$ cat config.mk
export PLATFORM = ihp-sg13g2
export DESIGN_NAME = matvec_sequencer
export DESIGN_NICKNAME = d
export VERILOG_FILES = /design/src/rtl/matvec_pkg.sv /design/src/rtl/matvec_mac.sv /design/src/rtl/matvec_sequencer.sv
export SDC_FILE = /design/constraint.sdc
export NUM_CORES = 1
export LEC_CHECK = 0
export BUFFER_PORTS_ARGS = -buffer_cell sg13g2_buf_4
export CAP_MARGIN = 10
export CORE_MARGIN = 35
export CORE_UTILIZATION = 56
export CTS_CLUSTER_DIAMETER = 80
export DETAILED_ROUTE_END_ITERATION = 10
export PLACE_DENSITY = 0.81
export RECOVER_POWER = 50
export SLEW_MARGIN = 20
export SYNTH_ARGS = -nofsm -noshare
export SYNTH_HDL_FRONTEND = slang
export SYNTH_SLANG_ARGS = --single-unit
$ cat constraint.sdc
create_clock -name clk -period 4.4 [get_ports clk]
set_clock_uncertainty 0.05 [all_clocks]
set_input_delay 0.88 -clock clk [delete_from_list [all_inputs] [get_ports clk]]
set_output_delay 0.88 -clock clk [all_outputs]
set_load 0.05 [all_outputs]
$ cat src/rtl/matvec_pkg.sv
// matvec_pkg: shared types for the matrix-vector sequencer.
// State encoding, CSR bit positions and latched dimension bundle.
package matvec_pkg;

  typedef enum logic [1:0] {
    IDLE,
    ISSUE,
    DRAIN,
    OUT
  } state_t;

  localparam int CFG_START = 15;
  localparam int CFG_ABORT = 14;
  localparam int CFG_CLR   = 13;

  typedef struct packed {
    logic [3:0] rows_m1;
    logic [3:0] cols_m1;
  } cfg_t;

endpackage

$ cat src/rtl/matvec_mac.sv
// matvec_mac: registered signed MAC; res is the next accumulator value,
// clamped at zero when MATVEC_RELU_EN is defined.
// Ports: clk, rst, en, first, a, b (DATA_W) -> res (ACC_W).
module matvec_mac
  import matvec_pkg::*;
#(
  parameter int DATA_W = 8,
  parameter int ACC_W  = 24
) (
  input  logic              clk,
  input  logic              rst,
  input  logic              en,
  input  logic              first,
  input  logic [DATA_W-1:0] a,
  input  logic [DATA_W-1:0] b,
  output logic [ACC_W-1:0]  res
);

  logic signed [2*DATA_W-1:0] prod;
  logic signed [ACC_W-1:0]    prod_ext;
  logic signed [ACC_W-1:0]    acc_q;
  logic signed [ACC_W-1:0]    acc_nxt;

  always_comb begin
    prod     = $signed(a) * $signed(b);
    prod_ext = {{(ACC_W-2*DATA_W){prod[2*DATA_W-1]}}, prod};
    acc_nxt  = (first ? '0 : acc_q) + prod_ext;
  end

  always_ff @(posedge clk or posedge rst) begin
    if (rst) begin
      acc_q <= '0;
    end else if (en) begin
      acc_q <= acc_nxt;
    end
  end

  // The sum is exposed before it is registered so the row result can
  // be loaded in the same cycle as the final accumulate.
`ifdef MATVEC_RELU_EN
  assign res = acc_nxt[ACC_W-1] ? '0 : acc_nxt;
`else
  assign res = acc_nxt;
`endif

endmodule

$ cat src/rtl/matvec_sequencer.sv
// matvec_sequencer: computes y = M*x row by row from matrix/vector SRAMs.
// Ports: clk, rst, cfg_data/cfg_valid (CSR word), mat_*/vec_* SRAM reads,
// res_data/res_row/res_valid/res_ready result handshake, status.
// Optional: MATVEC_RELU_EN clamps negative row results to zero.
module matvec_sequencer
  import matvec_pkg::*;
#(
  parameter int DATA_W     = 8,
  parameter int ACC_W      = 24,
  parameter int DIM_W      = 4,
  parameter int MAT_ADDR_W = 8
) (
  input  logic                  clk,
  input  logic                  rst,
  input  logic [15:0]           cfg_data,
  input  logic                  cfg_valid,
  output logic [MAT_ADDR_W-1:0] mat_raddr,
  output logic                  mat_ren,
  input  logic [DATA_W-1:0]     mat_rdata,
  output logic [DIM_W-1:0]      vec_raddr,
  output logic                  vec_ren,
  input  logic [DATA_W-1:0]     vec_rdata,
  output logic [ACC_W-1:0]      res_data,
  output logic [DIM_W-1:0]      res_row,
  output logic                  res_valid,
  input  logic                  res_ready,
  output logic [15:0]           status
);

  state_t           state;
  cfg_t             dims;
  logic [DIM_W-1:0] row;
  logic [DIM_W-1:0] col;
  logic [DIM_W-1:0] rows_m1;
  logic [DIM_W-1:0] cols_m1;
  logic             busy;
  logic             done;
  logic             rd_v;
  logic             rd_first;
  logic [ACC_W-1:0] mac_res;
  logic             start;
  logic             abort;
  logic             clr;
  logic             unused_cfg;

  assign start      = cfg_valid & cfg_data[CFG_START];
  assign abort      = cfg_valid & cfg_data[CFG_ABORT];
  assign clr        = cfg_valid & cfg_data[CFG_CLR];
  assign unused_cfg = ^cfg_data[12:8];

  assign rows_m1 = DIM_W'(dims.rows_m1);
  assign cols_m1 = DIM_W'(dims.cols_m1);

  assign mat_raddr = MAT_ADDR_W'({row, col});
  assign vec_raddr = col;
  assign vec_ren   = mat_ren;
  assign status    = {busy, done, 6'b0, 8'(row)};

  always_ff @(posedge clk or posedge rst) begin
    if (rst) begin
      state     <= IDLE;
      dims      <= '0;
      row       <= '0;
      col       <= '0;
      busy      <= 1'b0;
      done      <= 1'b0;
      mat_ren   <= 1'b0;
      rd_v      <= 1'b0;
      rd_first  <= 1'b0;
      res_valid <= 1'b0;
      res_data  <= '0;
      res_row   <= '0;
    end else begin
      // Tag travels with the read into the MAC stage.
      rd_v     <= mat_ren;
      rd_first <= (col == '0);
      unique case (state)
        IDLE: begin
          if (start) begin
            dims    <= cfg_t'(cfg_data[7:0]);
            row     <= '0;
            col     <= '0;
            done    <= 1'b0;
            busy    <= 1'b1;
            mat_ren <= 1'b1;
            state   <= ISSUE;
          end else if (clr) begin
            done <= 1'b0;
          end
        end
        ISSUE: begin
          if (abort) begin
            mat_ren <= 1'b0;
            busy    <= 1'b0;
            state   <= IDLE;
          end else if (col == cols_m1) begin
            mat_ren <= 1'b0;
            state   <= DRAIN;
          end else begin
            col <= col + 1'b1;
          end
        end
        DRAIN: begin
          if (abort) begin
            busy  <= 1'b0;
            state <= IDLE;
          end else begin
            res_data  <= mac_res;
            res_row   <= row;
            res_valid <= 1'b1;
            state     <= OUT;
          end
        end
        OUT: begin
          if (abort) begin
            res_valid <= 1'b0;
            busy      <= 1'b0;
            state     <= IDLE;
          end else if (res_ready) begin
            res_valid <= 1'b0;
            if (row == rows_m1) begin
              done  <= 1'b1;
              busy  <= 1'b0;
              state <= IDLE;
            end else begin
              row     <= row + 1'b1;
              col     <= '0;
              mat_ren <= 1'b1;
              state   <= ISSUE;
            end
          end
        end
        default: state <= IDLE;
      endcase
    end
  end

  matvec_mac #(
    .DATA_W(DATA_W),
    .ACC_W (ACC_W)
  ) u_mac (
    .clk  (clk),
    .rst  (rst),
    .en   (rd_v),
    .first(rd_first),
    .a    (mat_rdata),
    .b    (vec_rdata),
    .res  (mac_res)
  );

endmodule

$ cat ihp-sg13g2_excerpts/config.mk
# From ihp-sg13g2/config.mk (excerpt)
# The design's config.mk overrides what is set with ?=.
export DONT_USE_CELLS += \
sg13g2_lgcp_1 \
sg13g2_sighold \
sg13g2_slgcp_1 \
sg13g2_dfrbp_2
export CORE_MARGIN ?= 17.5
export PLACE_DENSITY ?= 0.65
export MIN_ROUTING_LAYER    ?= Metal2
export MAX_ROUTING_LAYER    ?= Metal5
$ cat ihp-sg13g2_excerpts/tech.lef
# From ihp-sg13g2/lef/sg13g2_tech.lef (excerpt)
LAYER Metal1
  TYPE ROUTING ;
  DIRECTION HORIZONTAL ;
  PITCH 0.42 ;
  WIDTH 0.16 ;
END Metal1
LAYER Metal2
  TYPE ROUTING ;
  DIRECTION VERTICAL ;
  PITCH 0.48 ;
  WIDTH 0.20 ;
END Metal2
LAYER Metal3
  TYPE ROUTING ;
  DIRECTION HORIZONTAL ;
  PITCH 0.42 ;
  WIDTH 0.20 ;
END Metal3
LAYER Metal4
  TYPE ROUTING ;
  DIRECTION VERTICAL ;
  PITCH 0.48 ;
  WIDTH 0.20 ;
END Metal4
LAYER Metal5
  TYPE ROUTING ;
  DIRECTION HORIZONTAL ;
  PITCH 0.42 ;
  WIDTH 0.20 ;
END Metal5
# From ihp-sg13g2/lef/sg13g2_stdcell.lef (excerpt)
SITE CoreSite
  CLASS CORE ;
  SIZE 0.48 BY 3.78 ;
END CoreSite
$ cat ihp-sg13g2_excerpts/setRC.tcl
# From ihp-sg13g2/setRC.tcl (excerpt)
# kohm/um and pF/um, for estimates until the routed wires are extracted.
set_layer_rc -layer Metal2 -resistance 2.53519E-03 -capacitance 1.69121E-04
set_layer_rc -layer Metal3 -resistance 1.54329E-03 -capacitance 1.82832E-04
set_layer_rc -layer Metal4 -resistance 6.31424E-04 -capacitance 1.66454E-04
set_layer_rc -layer Metal5 -resistance 6.84051E-04 -capacitance 8.57431E-05
set_wire_rc -signal -resistance 2.07259E-03 -capacitance 1.73072E-04
set_wire_rc -clock -resistance 2.48603E-03 -capacitance 1.44812E-04
$ cat ihp-sg13g2_excerpts/cells.lib
/* Parts of the Liberty data used for synthesis and timing (excerpt, values as in the source).
   Cells: for some kinds of gate, the type with the most total area after synthesis of the first
   run. Some cells of the worst setup path after synthesis of the first run are included. Delay
   tables are given for some arcs of that path. Of an arc's conditions, only those that set its
   delay on the path are kept. The other tables are samples, cut to their first index points. Other
   cells, attributes and tables are omitted. */
/* ihp-sg13g2/lib/sg13g2_stdcell_typ_1p20V_25C.lib */
library (sg13g2_stdcell_typ_1p20V_25C) {
  delay_model : table_lookup;
  capacitive_load_unit (1,pf);
  leakage_power_unit : "1pW";
  time_unit : "1ns";
  voltage_unit : "1V";
  input_threshold_pct_fall : 50;
  input_threshold_pct_rise : 50;
  nom_temperature : 25;
  nom_voltage : 1.2;
  output_threshold_pct_fall : 50;
  output_threshold_pct_rise : 50;
  slew_lower_threshold_pct_fall : 20;
  slew_lower_threshold_pct_rise : 20;
  slew_upper_threshold_pct_fall : 80;
  slew_upper_threshold_pct_rise : 80;
  operating_conditions (sg13g2_stdcell_typ_1p20V_25C) {
    process : 1;
    temperature : 25;
    voltage : 1.2;
  }
  lu_table_template (TIMING_DELAY_7x7ds1) {
    variable_1 : input_net_transition;
    variable_2 : total_output_net_capacitance;
  }
  power_lut_template (passive_POWER_7x1ds1) {
    variable_1 : input_transition_time;
  }
  cell (sg13g2_a221oi_1) {
    area : 14.5152;
    pin (Y) {
      direction : "output";
      function : "!((A1*A2)+(B1*B2)+C1)";
      timing () {
        related_pin : "C1";
        timing_sense : negative_unate;
        timing_type : combinational;
        when : "(!A1 * !A2 * B1 * !B2)";
        cell_fall (TIMING_DELAY_7x7ds1) {
          index_1 ("0.0186, 0.0966, 0.174, 0.3294, 0.6408, 1.263, 2.5074");
          index_2 ("0.001, 0.0234, 0.039, 0.0648, 0.108, 0.18, 0.3");
          values ( \
            "0.0251661, 0.0766591, 0.111326, 0.168722, 0.264718, 0.424709, 0.691215", \
            "0.0502462, 0.123242, 0.160686, 0.219104, 0.315089, 0.474931, 0.74202", \
            "0.0637931, 0.158347, 0.202122, 0.265656, 0.364101, 0.52419, 0.790467", \
            "0.0815354, 0.211204, 0.267073, 0.344023, 0.454387, 0.620766, 0.887927", \
            "0.104704, 0.288325, 0.364567, 0.465874, 0.603414, 0.796157, 1.0811", \
            "0.132301, 0.394867, 0.504128, 0.643297, 0.830224, 1.07615, 1.41609", \
            "0.161733, 0.529665, 0.689672, 0.893531, 1.15271, 1.49212, 1.93593" \
          );
        }
      }
    }
    pin (A1) {
      direction : "input";
      capacitance : 0.00296655;
      rise_capacitance : 0.00294125;
      fall_capacitance : 0.00299185;
    }
    pin (A2) {
      direction : "input";
      capacitance : 0.00300247;
      rise_capacitance : 0.00305076;
      fall_capacitance : 0.00295419;
    }
    pin (B1) {
      direction : "input";
      capacitance : 0.00292453;
      rise_capacitance : 0.00291621;
      fall_capacitance : 0.00293285;
    }
    pin (B2) {
      direction : "input";
      capacitance : 0.00302059;
      rise_capacitance : 0.00308525;
      fall_capacitance : 0.00295594;
    }
    pin (C1) {
      direction : "input";
      capacitance : 0.0028559;
      rise_capacitance : 0.00293337;
      fall_capacitance : 0.00277843;
    }
  }
  cell (sg13g2_buf_16) {
    area : 45.36;
    pin (X) {
      direction : "output";
      function : "A";
      timing () {
        related_pin : "A";
        timing_sense : positive_unate;
        timing_type : combinational;
        cell_fall (TIMING_DELAY_7x7ds1) {
          index_1 ("0.0186, 0.0966, 0.174, 0.3294, 0.6408, 1.263, 2.5074");
          index_2 ("0.001, 0.3744, 0.624, 1.0368, 1.728, 2.88, 4.8");
          values ( \
            "0.0631229, 0.12956, 0.165312, 0.223308, 0.320019, 0.480939, 0.749005", \
            "0.100157, 0.167888, 0.203552, 0.261638, 0.358405, 0.519348, 0.78702", \
            "0.124746, 0.194519, 0.230303, 0.288416, 0.385101, 0.546034, 0.813954", \
            "0.160312, 0.234926, 0.270804, 0.328902, 0.425571, 0.586231, 0.854067", \
            "0.208986, 0.292811, 0.329244, 0.386726, 0.482565, 0.643289, 0.910704", \
            "0.26891, 0.367907, 0.406347, 0.464199, 0.560185, 0.719694, 0.985989", \
            "0.346639, 0.465055, 0.50836, 0.569306, 0.66554, 0.826143, 1.0922" \
          );
        }
      }
    }
    pin (A) {
      direction : "input";
      capacitance : 0.0170499;
      rise_capacitance : 0.0173358;
      fall_capacitance : 0.016764;
    }
  }
  cell (sg13g2_dfrbpq_1) {
    area : 48.9888;
    cell_leakage_power : 510.516;
    pin (Q) {
      direction : "output";
      function : "IQ";
    }
    pin (CLK) {
      direction : "input";
      capacitance : 0.00276968;
      rise_capacitance : 0.00296935;
      fall_capacitance : 0.00253673;
      internal_power () {
        rise_power (passive_POWER_7x1ds1) {
          index_1 ("0.0186, 0.0966");
          values ( \
            "0.0110468, 0.0106605" \
          );
        }
      }
    }
    pin (D) {
      direction : "input";
      capacitance : 0.00141962;
      rise_capacitance : 0.00140953;
      fall_capacitance : 0.00142972;
    }
    pin (RESET_B) {
      direction : "input";
      capacitance : 0.00508666;
      rise_capacitance : 0.00509659;
      fall_capacitance : 0.00507838;
    }
    ff (IQ,IQN) {
      clear : "RESET_B'";
      clocked_on : "CLK";
      next_state : "D";
    }
  }
  cell (sg13g2_o21ai_1) {
    area : 9.072;
    cell_leakage_power : 126.64;
    pin (Y) {
      direction : "output";
      function : "!((A1+A2)*B1)";
    }
    pin (A1) {
      direction : "input";
      capacitance : 0.00337155;
      rise_capacitance : 0.00346418;
      fall_capacitance : 0.00327892;
    }
    pin (A2) {
      direction : "input";
      capacitance : 0.0033406;
      rise_capacitance : 0.00352754;
      fall_capacitance : 0.00315366;
    }
    pin (B1) {
      direction : "input";
      capacitance : 0.00320963;
      rise_capacitance : 0.00329962;
      fall_capacitance : 0.00311964;
    }
  }
  cell (sg13g2_xnor2_1) {
    area : 14.5152;
    cell_leakage_power : 194.767;
    pin (Y) {
      direction : "output";
      function : "!(A^B)";
    }
    pin (A) {
      direction : "input";
      capacitance : 0.00562179;
      rise_capacitance : 0.00565498;
      fall_capacitance : 0.0055886;
    }
    pin (B) {
      direction : "input";
      capacitance : 0.00508831;
      rise_capacitance : 0.00510961;
      fall_capacitance : 0.00506701;
    }
  }
}
# Word-level counts from Yosys, hierarchy flattened
# Cells that the tools add are included.
# word_totals
regBits	76
out_inout_bits	59
elab_cells	97
# op_classes
addsub	3
n_mul	1
n_eq_ne	18
mux	42
bitwise	4
n_reduce_logical	15
# op_table
cell	count
4-bit 2-to-1 mux	9
24-bit adder	1
24-bit 2-to-1 mux	1
1-bit 2-to-1 mux	19
8-bit by 8-bit multiplier with 16-bit output	1
2-bit inequality test, second input constant	8
2-bit 2-to-1 mux	6
3-bit inequality test, second input constant	4
4-bit case mux with 3 select lines	1
5-bit AND reduction	2
4-bit by 1-bit adder with 4-bit output, second input constant	2
4-bit equality test	2
2-bit case mux with 4 select lines	1
4-bit case mux with 2 select lines	1
7-bit AND reduction	1
1-bit case mux with 3 select lines	2
3-bit AND reduction	2
6-bit AND reduction	1
2-bit equality test, second input constant	2
4-bit logical NOT	1
1-bit case mux with 2 select lines	2
2-bit AND reduction	2
4-bit AND reduction	1
2-bit nonzero test	2
7 further kinds	9

# Longest topological paths before layout
# Gate-level depths: netlist of the first run.
# logic_depth
word_depth	5
ltp_mapped	30
ltp_nobuf	22

# Modules after synthesis
# A second synthesis of the first run with hierarchy kept.
# unflattened
cells_unflattened	1239
area_unflattened_um2	15927.6
# by_module_without_submodules
module	instances	cells_each	area_each_um2
matvec_mac	1	1029	11569.4
matvec_sequencer	1	210	4358.2

# Least setup slack after synthesis of the first run
# OpenSTA, ideal clock, no wires.
# synth_timing
kind	in2reg
startpoint	input mat_rdata[2]
endpoint	register u_mac.acc_q[19]
setup_ns	0.126
arrival_ns	4.149
required_ns	4.224
slack_ns	0.075
path_stages	27
n_path_buf	5
path_cell_list	buf_16 buf_16 nand2_2 xor2_1 xnor2_1 xnor2_1 xnor2_1 xnor2_1 xor2_1 xnor2_1 and4_1 or2_2 mux2_1 nand3_1 buf_4 mux2_1 a221oi_1 buf_4 o21ai_1 a22oi_1 a221oi_1 o21ai_1 buf_8 nor2_2 a221oi_1 mux2_1 o21ai_1
# synth_between
elab_chain_len	2
# synth_lines
element	line_no	rtl
start: declaration	matvec_sequencer.sv:19	input logic [DATA_W-1:0] mat_rdata,
8-bit by 8-bit multiplier with 16-bit output	matvec_mac.sv:25	prod = $signed(a) * $signed(b);
24-bit adder	matvec_mac.sv:27	acc_nxt = (first ? '0 : acc_q) + prod_ext;
end signal: assignment	matvec_mac.sv:34	acc_q <= acc_nxt;
end: declaration	matvec_mac.sv:21	logic signed [ACC_W-1:0] acc_q;
# Every way passes these cells.
# A chain may end at the register's enable or synchronous reset.

# Worst setup path in the final report of the first run
# layout_timing
startpoint	input vec_rdata[4]
endpoint	register u_mac.acc_q[21]
# layout_between
elab_chain_len	2
# layout_lines
element	line_no	rtl
start: declaration	matvec_sequencer.sv:22	input logic [DATA_W-1:0] vec_rdata,
8-bit by 8-bit multiplier with 16-bit output	matvec_mac.sv:25	
24-bit adder	matvec_mac.sv:27	
# Every way passes these cells.

# Use of the excerpt's cells after synthesis of the first run
# synth_cells_by_type
cell	count	total_area_um2
dfrbpq_1	76	3723.1
xnor2_1	113	1640.2
o21ai_1	132	1197.5
a221oi_1	25	362.9
buf_16	3	136.1
other types (35)	881	8731.3
all cells	1230	15791.2

# Cell delays on the worst setup path before layout of the first run
# OpenSTA, ideal clock, no wires.
# synth_launch
kind	in2reg
port_arrival_ns	0.8800
# synth_path_arcs
cell	pins	edges	input_slew_ns	load_cap_pF	cell_delay_ns	t_out_ns
buf_16	A to X	fall to fall	0.0000	0.0309	0.0596	0.9396
buf_16	A to X	fall to fall	0.0212	0.0320	0.0698	1.0094
nand2_2	B to Y	fall to rise	0.0220	0.0113	0.0407	1.0501
xor2_1	B to X	rise to rise	0.0367	0.0103	0.1358	1.1859
xnor2_1	B to Y	rise to rise	0.1154	0.0181	0.1901	1.3760
xnor2_1	A to Y	rise to rise	0.1839	0.0051	0.1400	1.5160
xnor2_1	B to Y	rise to rise	0.0895	0.0141	0.1549	1.6709
xnor2_1	A to Y	rise to rise	0.1509	0.0118	0.1637	1.8346
xor2_1	B to X	rise to rise	0.1361	0.0051	0.1410	1.9756
xnor2_1	B to Y	rise to rise	0.0930	0.0109	0.1363	2.1119
and4_1	A to X	rise to rise	0.1269	0.0089	0.1832	2.2951
or2_2	A to X	rise to rise	0.0628	0.0108	0.1054	2.4005
[... 3 more ...]	-	-	-	-	-	-
mux2_1	S to X	rise to fall	0.0346	0.0030	0.1512	2.8453
a221oi_1	A2 to Y	fall to rise	0.0358	0.0039	0.1508	2.9961
buf_4	A to X	rise to rise	0.1181	0.0230	0.1391	3.1352
o21ai_1	A1 to Y	rise to fall	0.0438	0.0059	0.0764	3.2117
a22oi_1	A2 to Y	fall to rise	0.0565	0.0064	0.1080	3.3196
a221oi_1	C1 to Y	rise to fall	0.0957	0.0096	0.0780	3.3976
o21ai_1	A1 to Y	fall to rise	0.1193	0.0087	0.1570	3.5546
buf_8	A to X	rise to rise	0.1278	0.0302	0.1153	3.6699
nor2_2	B to Y	rise to fall	0.0334	0.0085	0.0339	3.7039
a221oi_1	A2 to Y	fall to rise	0.0364	0.0102	0.2077	3.9116
mux2_1	S to X	rise to fall	0.1973	0.0031	0.2041	4.1157
o21ai_1	B1 to Y	fall to rise	0.0368	0.0014	0.0333	4.1489
# synth_path_end
arrival_ns	4.1489
required_ns	4.2235
slack_ns	0.0746

==> results of run 1 <==
[power by group through the flow]
| stage | sequential [W] | combinational [W] | clock, W |
|---|---|---|---|
| final | 0.00160 | 0.00356 | 0.000774 |
| after global routing | 0.00163 | 0.00393 | 0.000815 |
| after CTS | 0.00160 | 0.00356 | 0.000781 |
| after detailed placement | 0.00161 | 0.00353 | 0 |
| after global placement | 0.00160 | 0.00342 | 0 |
| after floorplan | 0.00176 | 0.00247 | 0 |
[sequential cells by signal, indices dropped and copies added (netlist names), 2 cells and up]
name	flops
cols_m1	4
res_data	24
res_row	4
row	4
rows_m1	4
state	2
u_mac.acc_q	24
vec_raddr	4
[cells by family after synthesis]
kind of cell    synth area share
simple gates               0.272
other cells             0.000460
buf+inv                    0.113
compound gates             0.201
flops                      0.236
mux                       0.0437
xor+xnor                   0.134
[worst max-delay path by stage]
stage                      end  slack, ns
2_1_floorplan  u_mac.acc_q[19]       0.07
3_3_place_gp   u_mac.acc_q[21]      -0.04
3_5_place_dp   u_mac.acc_q[21]      -0.15
4_1_cts        u_mac.acc_q[21]       0.15
5_1_grt        u_mac.acc_q[21]      -0.11
6_report       u_mac.acc_q[21]       0.22
[layout make-up]
type,count,share of cell area
clock inverter,4,0.00117
multi-input combinational,992,0.554
clock buffer,17,0.0402
inverter,47,0.0141
tie,10,0.00389
timing repair buffer,384,0.187
sequential,76,0.200
[worst max-delay path, delay by kind of cell]
kind	cells	cell delay [ns]
buffers and inverters	8	0.84
AO/OA/AOI/OAI	16	1.76
multiplexers	1	0.19
XOR/XNOR	1	0.13
AND/OR/NAND/NOR	4	0.49
[what timing repair did]
item	CTS	global route
resized for setup	0	30
setup buffers	0	16
endpoints found under the setup margin	0	17
[stage by stage]
step	std cells	setup TNS (ns)	utilization	total power, W
finish	1530	0	0.685	0.00593
global route	1530	-0.334	0.685	0.00637
CTS	1514	0	0.684	0.00594
detailed placement	1493	-1.12	0.655	0.00514
global placement	1493	-0.0651	0.655	0.00502
floorplan	1239	0	-	0.00423
[cells in the final DEF, fill, tap and decap left out, drive strengths merged]
master / netlist / routed
buf: 113 / 400
mux2: 38 / 38
or4: 2 / 2
nand2: 172 / 172
dfrbpq: 76 / 76
nand2b: 35 / 35
a22oi: 36 / 36
and4: 2 / 2
inv: 47 / 51
nor2: 85 / 85
dlygate4sd2: 1 / 1
a21oi: 77 / 77
and3: 11 / 11
a21o: 38 / 38
tielo: 1 / 10
nor4: 4 / 4
xnor2: 113 / 113
or3: 5 / 5
o21ai: 132 / 132
nand3b: 8 / 8
nor3: 33 / 33
xor2: 33 / 33
nand3: 42 / 42
a221oi: 25 / 25
or2: 19 / 19
nor2b: 26 / 26
and2: 31 / 31
nand4: 25 / 25
[per-layer routing]
metal | GRT usage | wire length, um
Metal2 | 0.187 | 17400
Metal3 | 0.110 | 13500
Metal4 | 0.00284 | 1270
Metal5 | 0 | 5
[synth_stat cells, drive strengths merged]
| cell | number |
|---|---|
| nand3b | 8 |
| or4 | 2 |
| nand2b | 35 |
| a21oi | 77 |
| inv | 47 |
| nor2 | 85 |
| nor2b | 26 |
| a221oi | 25 |
| dlygate4sd2 | 1 |
| nand4 | 25 |
| a22oi | 36 |
| nor3 | 33 |
| a21o | 38 |
| and2 | 31 |
| buf | 113 |
| or2 | 19 |
| xnor2 | 113 |
| nor4 | 4 |
| and3 | 11 |
| xor2 | 33 |
| dfrbpq | 76 |
| nand2 | 172 |
| or3 | 5 |
| tielo | 1 |
| nand3 | 42 |
| and4 | 2 |
| o21ai | 132 |
| mux2 | 38 |
==> run summary, run 1 <==
• 0.0730 — overall routing resource usage
• 0.202 ns — hold_ws
• dfrbpq_1 — post-synthesis cell type with the largest combined area
• 95 — number of top-level pins
• 0.31 ns — insertion delay to the later sink of the worst-skew pair
• 9088 — vias post-DR
• 0.131 — relative contribution of the clock network to total power
• 0.861 — Max-slew headroom
• 32200 um — Post-Route WL
• 0.236 — sequential-to-total area share from yosys stat
• 8680 — via count of the first global-routing pass
• flop to flop — type of the worst min-delay path
• 0 — count of nets left with antenna violations after detail routing
• 0.580 — initial core utilization
• 0 — antenna violations before repair
• 0 — tap cell instance count
• 17 — cts bufs inserted
• 0 — cts hold-fix bufs
• 0 — drc violations
• 17 — pin count of the biggest net entering global routing
• vec_rdata[4] — Worst setup startpoint
• o21ai_1 — most frequent CP cell
• 0.349 ns — pin slew with the least headroom to its limit
• 51800 um — first-pass GRT wire length
• 238 um — vertical die dimension
• 5.94 — vias per inst
• built — TritonCTS clock tree
• 0.107 — fraction of layout instances using a drive strength above 1
• 10300 sq um — multi-input logic area
• 3720 sq um — sequential cell area
• true — setup repair after global routing missed its margin
• 79 — Buffers on Ports
• 8 — critical path peak fanout
• 1 — pins over their fanout limit
• 21.0 um — routed length per instance
• 238 um — floorplan die width
• finished, violations left — outcome
• 0.600 — proportion of power drawn by combinational gates
• max-fanout violations — violated checks
• 18600 sq um — total non-filler cell area in the finished layout
• input port — critical path startpoint category
• 0.529 — RD Place Congestion
• 0.19 ns — slowest stage delay, CP
• 0.96 ns — worst-case register-to-register setup slack
• u_mac.acc_q[20] — Reg2Reg Capture Point
• 5 — detailed-routing iteration count for the pre-antenna-repair pass
• 4.18 ns — Final min period
• flop — Critical Path Sink Type
• 663 nW — Static Leak
• 1 — warnings from Yosys
• 76 — clock sink count
• 40 — count of distinct cell types in the synthesized netlist
• 0.03 ns — clock input transition at the sequential cells of the worst setup and hold paths
• 1230 — Post-Syn Instances
• 0 — Min-Delay Path Depth
• input port to flop — type of the worst setup path
• 4 — level count of the clock H-tree
• 403 — number of violations reported at the end of detailed-routing iteration 0
• 0 — number of endpoints failing setup at the final stage
• 76 — flip-flop and latch count after synthesis
• 6.21 mV — largest vdd supply drop
• 15800 sq um — Post-Synthesis Cell Area
• dfrbpq_1, xnor2_1, o21ai_1, nand2_1, mux2_1 — biggest area contributors in the synthesized netlist
• 0.236 — area share of the largest cell type after synthesis
• rd_v — Worst Hold Endpoint
• buf_8 — clock root buffer master
• 318 nW/um^2 — power density over the cells
• 4.50 ns — required time worst endpoint
• 0 — max-slew violation count
• 2 — deepest clock path buffer count
• mux2_1 — cell at the slowest stage of the critical path
• 0.00245 W — Net Switching
• 0.950 — share of the clock period used by the worst path
• 26200 um — HPWL after detailed placement
• 0 — antenna cells
• 4.29 ns — data arrival time at the worst-slack endpoint
• 0.00348 W — cell-internal power
• 1564 — final-stage net count
• 1373 — fill count
• 0 — GR Overflow Total
• 25 — worst reg2reg path depth
• 43 — num rows
• 0 — Max Cap Viol
• 0.219 ns — crit path setup slack, layout
• 0.413 — switching portion of total power
• 0.269 — sequential fraction of design power
• -0.150 ns — pre-CTS WS
• mat_ren — hold path startpoint
• 12.8 sq um — average footprint of a synthesized cell
• 17800 sq um — standard cell area after detailed placement
• 0.239 GHz — upper clock frequency limit
• 18.1% — Area growth, synth to finish
• 56600 sq um — total die area
• rd_first — worst flop-to-flop path startpoint
• 0 — Hold Fails Final Rpt
• 27200 sq um — Placeable Area
No activity file was read; power rests on OpenSTA's default activity.
==> run 2: changes to the inputs <==
- BUFFER_PORTS_ARGS: -buffer_cell sg13g2_buf_4 -> unset
- CORE_UTILIZATION: 56 -> 60
- DONT_BUFFER_PORTS: unset -> 1
- PLACE_DENSITY: 0.81 -> 0.82
==> run 2 against run 1 <==
Compared with the run above:
- clock power barely moved
- clock-buffer cell count did not move
- global-route usage fell by 0.21 points
- largest power group unchanged
- power fell by 7.0%
- the flow still finishes with violations (max-fanout violations)
- routed wire length fell by 7.1%
- combinational power fell by 20%
- critical path depth fell by 3
==> run summary, run 2 (synthesized netlist as in run 1, its figures left out) <==
• finished, violations left — outcome
• max-fanout violations — violated checks
• 0.526 — RD Place Congestion, -0.55%
• buf_8 — clock root buffer master
• 0.615 — initial core utilization, +0.0350
• 1 — pins over their fanout limit, unchanged
• 0.182 — Metal2 Use GR, -0.00550
• 0.579 ns — pin slew with the least headroom to its limit, +0.231 ns
• 17 — cts bufs inserted, unchanged
• 53900 sq um — total die area, -4.7%
• 1406 — fill count, +2.4%
• 76 — clock sink count, unchanged
• input port — critical path startpoint category
• 0 — number of endpoints failing setup at the final stage, unchanged
• 0.30 ns — insertion delay to the later sink of the worst-skew pair, about the same
• nand2_1, o21ai_1, xnor2_1, buf_1, nor2_1 — most frequent cells in the layout
• 0.24 ns — slowest stage delay, CP, +0.05 ns
• 0.947 — share of the clock period used by the worst path, -0.00352
• 0 — antenna violations before repair, unchanged
• flop — Critical Path Sink Type
• 4 — detailed-routing iteration count for the pre-antenna-repair pass, -1
• 0 — Max Cap Viol, unchanged
• 0 — tap cell instance count, unchanged
• 0.0709 — overall routing resource usage, -0.00213
• 0 — Hold Fails Final Rpt, unchanged
• 25700 sq um — Placeable Area, -5.7%
• built — TritonCTS clock tree
• 0.240 GHz — upper clock frequency limit, +0.37%
• 0 — Buffers on Ports, -100%
• 7834 — via count of the first global-routing pass, -9.7%
• 23500 um — HPWL after detailed placement, -11%
• 95 — number of top-level pins, unchanged
• 232 um — floorplan die width, -2.4%
• nand2_1 — leading cell type in the layout, fill and taps excluded
• 693 nW — Static Leak, +4.5%
• input port to flop — type of the worst setup path
• 6.52 — vias per inst, +9.8%
• a221oi_1 — cell at the slowest stage of the critical path
• 348 nW/um^2 — power density over the cells, +9.4%
• 47700 um — first-pass GRT wire length, -8.1%
• 232 um — vertical die dimension, -2.4%
• 4.17 ns — Final min period, -0.0155 ns
• 42 — num rows, -2.3%
• 0.03 ns — clock input transition at the sequential cells of the worst setup and hold paths, about the same
• 0 ns — total negative slack, unchanged
• 8125 — vias post-DR, -11%
• 1280 — final-stage net count, -18%
• 2 — deepest clock path buffer count, unchanged
• 0.368% — Area growth, synth to finish
• 1213 — placed cell count, -19%
• 0.000788 — global-route Metal4 utilization, -0.00205
• 24.0 um — routed length per instance, +14%
• 0.108 — global routing usage on Metal3, -0.00203
• a221oi_1 — most frequent CP cell
• 506 — number of violations reported at the end of detailed-routing iteration 0, +26%
• 0 — count of nets left with antenna violations after detail routing, unchanged
• 4.52 ns — required time worst endpoint, +0.02 ns
• 0.769 — Max-slew headroom, -0.0920
• 1246 — number of non-filler instances in the completed layout, -19%
• 5 — Buf/Inv on CP, -3
• 0 — drc violations, unchanged
• res_data (24), u_mac.acc_q (24) — Top Registers
• 0.0441 — fraction of layout instances using a drive strength above 1, -0.0624
• 4 — level count of the clock H-tree, unchanged
• flop to flop — type of the worst min-delay path
• 29900 um — Post-Route WL, -7.1%
• 4.28 ns — data arrival time at the worst-slack endpoint, about the same
• 0 — antenna cells, unchanged
• Metal2 — highest-utilization routing layer at the global route stage
• 29 — pin count of the biggest net entering global routing, +12
• 0.00551 W — power consumption, -7.0%
• compound AO/OA/AOI/OAI gates — cell family with most CP delay
• 0 — cts hold-fix bufs, unchanged
• 0 — max-slew violation count, unchanged
• 0 — GR Overflow Total, unchanged
• 23 — critical path peak fanout, +15
• 6.07 mV — largest vdd supply drop, -2.4%
-- run 2: where the power goes --
group	internal [W]	total, W	switching, W
combinational	0.00122	0.00284	0.00162
clock	0.000546	0.000774	0.000227
sequential	0.00141	0.00190	0.000488
-- run 2: cell type report --
class,count,area (sq um),area share
Multi-Input combinational cell,992,10300,0.648
Sequential cell,76,3720,0.235
Clock buffer,17,749,0.0473
Timing Repair Buffer,100,746,0.0470
Inverter,47,263,0.0166
Tie cell,10,72.6,0.00458
Clock inverter,4,21.8,0.00137
-- run 2: per-layer routing --
| metal | routed length, um | vias to the layer above |
|---|---|---|
| Metal5 | 0 | - |
| Metal4 | 1170 | 0 |
| Metal3 | 12800 | 240 |
| Metal2 | 15900 | 3628 |
| Metal1 | - | 4257 |
-- run 2: final timing paths --
path,from,end,slack (ns),cells past startpoint
setup / recovery,mat_rdata[2],u_mac.acc_q[21],0.23,27
hold / removal,u_mac.acc_q[2],u_mac.acc_q[2],0.24,2
setup reg to reg,rd_first,res_data[17],0.73,26
hold reg to reg,u_mac.acc_q[2],u_mac.acc_q[2],0.24,2
max in group asynchronous,rst,cols_m1[1],2.55,5
min in group asynchronous,rst,u_mac.acc_q[17],0.80,1
-- run 2: worst register-to-register path, stage delays in order (launching register included) --
cell and delay (ns):
dfrbpq_1 0.22, nand2b_1 0.16, nor2_1 0.16, nand2_1 0.13, a22oi_1 0.11, nor2_1 0.06
o21ai_1 0.17, a22oi_1 0.15, a221oi_1 0.25, o21ai_1 0.12, a221oi_1 0.22, o21ai_1 0.13
a21o_1 0.15, a21oi_2 0.09, a221oi_1 0.09, buf_2 0.11, o21ai_1 0.12, a22oi_1 0.12
a221oi_1 0.16, buf_1 0.12, o21ai_1 0.10, buf_4 0.13, buf_1 0.09, o21ai_1 0.10
mux2_1 0.12, nor2_1 0.05, o21ai_1 0.09
-- run 2: metrics by stage --
| step | hold slack, ns | cell area [sq um] | utilization | setup slack (ns) |
|---|---|---|---|---|
| finish | 0.240 | 15900 | 0.617 | 0.234 |
| global route | 0.253 | 15900 | 0.617 | -0.0520 |
| floorplan | 0.212 | 15900 | - | 0.0746 |
| CTS | 0.238 | 15800 | 0.613 | 0.226 |
| global placement | 0.221 | 15000 | 0.583 | 0.0500 |
| detailed placement | 0.231 | 15000 | 0.583 | -0.0810 |
-- run 2: repair_timing --
item	in CTS	in global routing
gates resized for setup	0	2
setup buffers	0	12
endpoints found under the setup margin	0	16
==> run 3: changes to the inputs <==
- CORE_UTILIZATION: 60 -> 67
- PLACE_DENSITY: 0.82 -> 0.86
- clock period: 4.4 -> 5.2 ns (I/O delays scaled with it)
==> run 3 against run 2 <==
Compared with the run above:
- the flow still finishes with violations (max-fanout violations)
- setup slack improved by 0.24 ns
- cell area decreased by 2.7%
- sequential cell count unchanged
- via count decreased by 0.37%
- die area decreased by 7.4%
- routed wire length increased by 0.68%
- final cell count decreased by 4.5%
- worst hold slack got worse by 0.0036 ns
- power decreased by 18%
- critical path depth decreased by 4
- register-to-register slack improved by 0.59 ns
- sequential share of layout area increased by 0.65 points
- critical endpoint is now u_mac.acc_q[19]
- largest power group unchanged
- highest routed layer unchanged
==> run summary, run 3 (synthesized netlist as in run 1, its figures left out) <==
• finished, violations left — outcome
• max-fanout violations — violated checks
• 48500 um — first-pass GRT wire length, +1.7%
• 1224 — final-stage net count, -4.4%
• 22900 um — HPWL after detailed placement, -2.4%
• buf_8 — clock root buffer master
• 30100 um — Post-Route WL, +0.68%
• 5.31 ns — required time worst endpoint, +0.79 ns
• 3720 sq um — sequential cell area, unchanged
• input port to flop — type of the worst setup path
• o21ai_1 — most frequent CP cell
• 10300 sq um — multi-input logic area, unchanged
• 295 nW/um^2 — power density over the cells, -15%
• 5 — detailed-routing iteration count for the pre-antenna-repair pass, +1
• 0 — buffers inserted during post-CTS setup optimization, unchanged
• 0.571 ns — pin slew with the least headroom to its limit, -0.00820 ns
• flop to flop — type of the worst min-delay path
• nand2_1 -> o21ai_1 -> xnor2_1 -> xnor2_1 -> xnor2_1 -> xor2_1 -> a21o_1 -> nand3_1 -> and4_1 -> or2_2 -> mux2_1 -> nand3_1 -> mux2_1 -> a221oi_1 -> buf_1 -> o21ai_1 -> a22oi_1 -> a221oi_1 -> o21ai_1 -> nor2_2 -> a221oi_1 -> mux2_1 -> o21ai_1 — list of cells traversed by the critical path
• 4.73 ns — Final min period
• 224 um — vertical die dimension, -3.7%
• 0.909 — share of the clock period used by the worst path
• 50000 sq um — total die area, -7.4%
• 510 — number of violations reported at the end of detailed-routing iteration 0, +0.79%
• 4.84 ns — data arrival time at the worst-slack endpoint, +0.56 ns
• 0 — number of instances resized during post-cts repair, unchanged
• 0.29 ns — slowest stage delay, CP, +0.05 ns
• 9.11 mV — largest vdd supply drop, +50%
• 25.3 um — routed length per instance, +5.4%
• 7749 — via count of the first global-routing pass, -1.1%
• 0 — Buffers on Ports, unchanged
• 0 — cts hold-fix bufs, unchanged
• 0.772 — Max-slew headroom, +0.00327
• nand2_1, o21ai_1, xnor2_1, nor2_1, dfrbpq_1 — most frequent cells in the layout
• 0 — tap cell instance count, unchanged
• 22600 sq um — Placeable Area, -12%
• 0 — antenna cells, unchanged
• a221oi_1 — cell at the slowest stage of the critical path
• 0.00454 W — power consumption, -18%
• false — setup repair after global routing missed its margin
• 0 — antenna violations before repair, unchanged
• 39 — num rows, -7.1%
• 0.700 — initial core utilization, +0.0847
• flop — Critical Path Sink Type
• 8095 — vias post-DR, -0.37%
• 0 ns — total negative slack, unchanged
• 0.0775 — overall routing resource usage, +0.00658
• nand2_1 — leading cell type in the layout, fill and taps excluded
• input port — critical path startpoint category
• 0 — Max Cap Viol, unchanged
• 2 — deepest clock path buffer count, unchanged
• 0 — drc violations, unchanged
• 76 — clock sink count, unchanged
• 0.211 GHz — upper clock frequency limit
• 0.29 ns — insertion delay to the later sink of the worst-skew pair, about the same
• -2.33% — Area growth, synth to finish
• 0.0395 — fraction of layout instances using a drive strength above 1, -0.00465
• 29 — pin count of the biggest net entering global routing, unchanged
• 534 nW — Static Leak, -23%
• 1123 — fill count, -20%
• 95 — number of top-level pins, unchanged
• 0 — Hold Fails Final Rpt, unchanged
• 6.80 — vias per inst, +4.3%
• built — TritonCTS clock tree
• 0 — GR Overflow Total, unchanged
• compound AO/OA/AOI/OAI gates — cell family with most CP delay
• 1 — pins over their fanout limit, unchanged
• 1 — Buf/Inv on CP, -4
• 0.03 ns — clock input transition at the sequential cells of the worst setup and hold paths, about the same
• 4 — level count of the clock H-tree, unchanged
• 224 um — floorplan die width, -3.7%
• 0 — max-slew violation count, unchanged
• 0 — number of endpoints failing setup at the final stage, unchanged
• 0 — count of nets left with antenna violations after detail routing, unchanged
• 23 — critical path peak fanout, unchanged
• 17 — cts bufs inserted, unchanged
• 0.516 — RD Place Congestion, -1.9%
• res_data (24), u_mac.acc_q (24) — Top Registers
==> run 3: changes by cell type in the layout (fill, tap and decap cells not counted), sizes merged <==
| cell | before | now |
|---|---|---|
| buf | 117 | 61 |
==> run 3: report_power, final <==
group | internal [W] | switching (W) | total [W]
registers | 0.00120 | 0.000414 | 0.00161
logic | 0.000937 | 0.00134 | 0.00228
clock network | 0.000462 | 0.000195 | 0.000657
==> run 3: path summary, 6_finish.rpt <==
kind,slack [ns],from,endpoint,cells after the start
max,0.47,vec_rdata[3],u_mac.acc_q[19],23
min,0.24,u_mac.acc_q[2],u_mac.acc_q[2],2
max reg2reg,1.32,rd_first,u_mac.acc_q[19],23
min reg2reg,0.24,u_mac.acc_q[2],u_mac.acc_q[2],2
max in group asynchronous,3.22,rst,res_data[6],5
min in group asynchronous,0.94,rst,rows_m1[1],1
==> run 3: cell type report <==
type	count	area share
Clock buffer	17	0.0486
Clock inverter	4	0.00141
Inverter	47	0.0171
Multi-Input combinational cell	992	0.666
Sequential cell	76	0.241
Tie cell	10	0.00471
Timing Repair Buffer	44	0.0207
==> run 3: worst register-to-register path, stage by stage (launching register included) <==
cell	delay [ns]
dfrbpq_1	0.26
nand2b_1	0.16
nor2_1	0.12
nand2_1	0.12
a22oi_1	0.11
nor2_1	0.07
o21ai_1	0.17
nand3_1	0.14
a221oi_1	0.24
o21ai_1	0.17
a221oi_1	0.24
o21ai_1	0.12
a21o_1	0.14
a21oi_2	0.09
a221oi_1	0.12
buf_1	0.16
o21ai_1	0.12
a22oi_1	0.09
o21ai_1	0.17
a21o_2	0.17
a21oi_2	0.16
a221oi_1	0.31
mux2_1	0.22
o21ai_1	0.04
==> run 3: layer usage <==
layer   GRT usage  share of wire  vias to the layer above  routed length, um
Metal1          -              -                     4128                  -
Metal2      0.194           0.51                     3700              15400
Metal3      0.122           0.44                      267              13300
Metal4    0.00169          0.045                        0               1360
Metal5          0              0                        -                  0
==> run 3: metrics by stage <==
stage / instances / worst slack [ns] / util / area [sq um] / hold WS (ns)
floorplan: 1239 / 0.715 / - / 15900 / 0.212
global route: 1190 / 0.0394 / 0.683 / 15400 / 0.251
CTS: 1190 / 0.548 / 0.683 / 15400 / 0.238
detailed placement: 1169 / 0.260 / 0.649 / 14700 / 0.230
global placement: 1169 / 0.396 / 0.649 / 14700 / 0.224
finish: 1190 / 0.471 / 0.683 / 15400 / 0.237
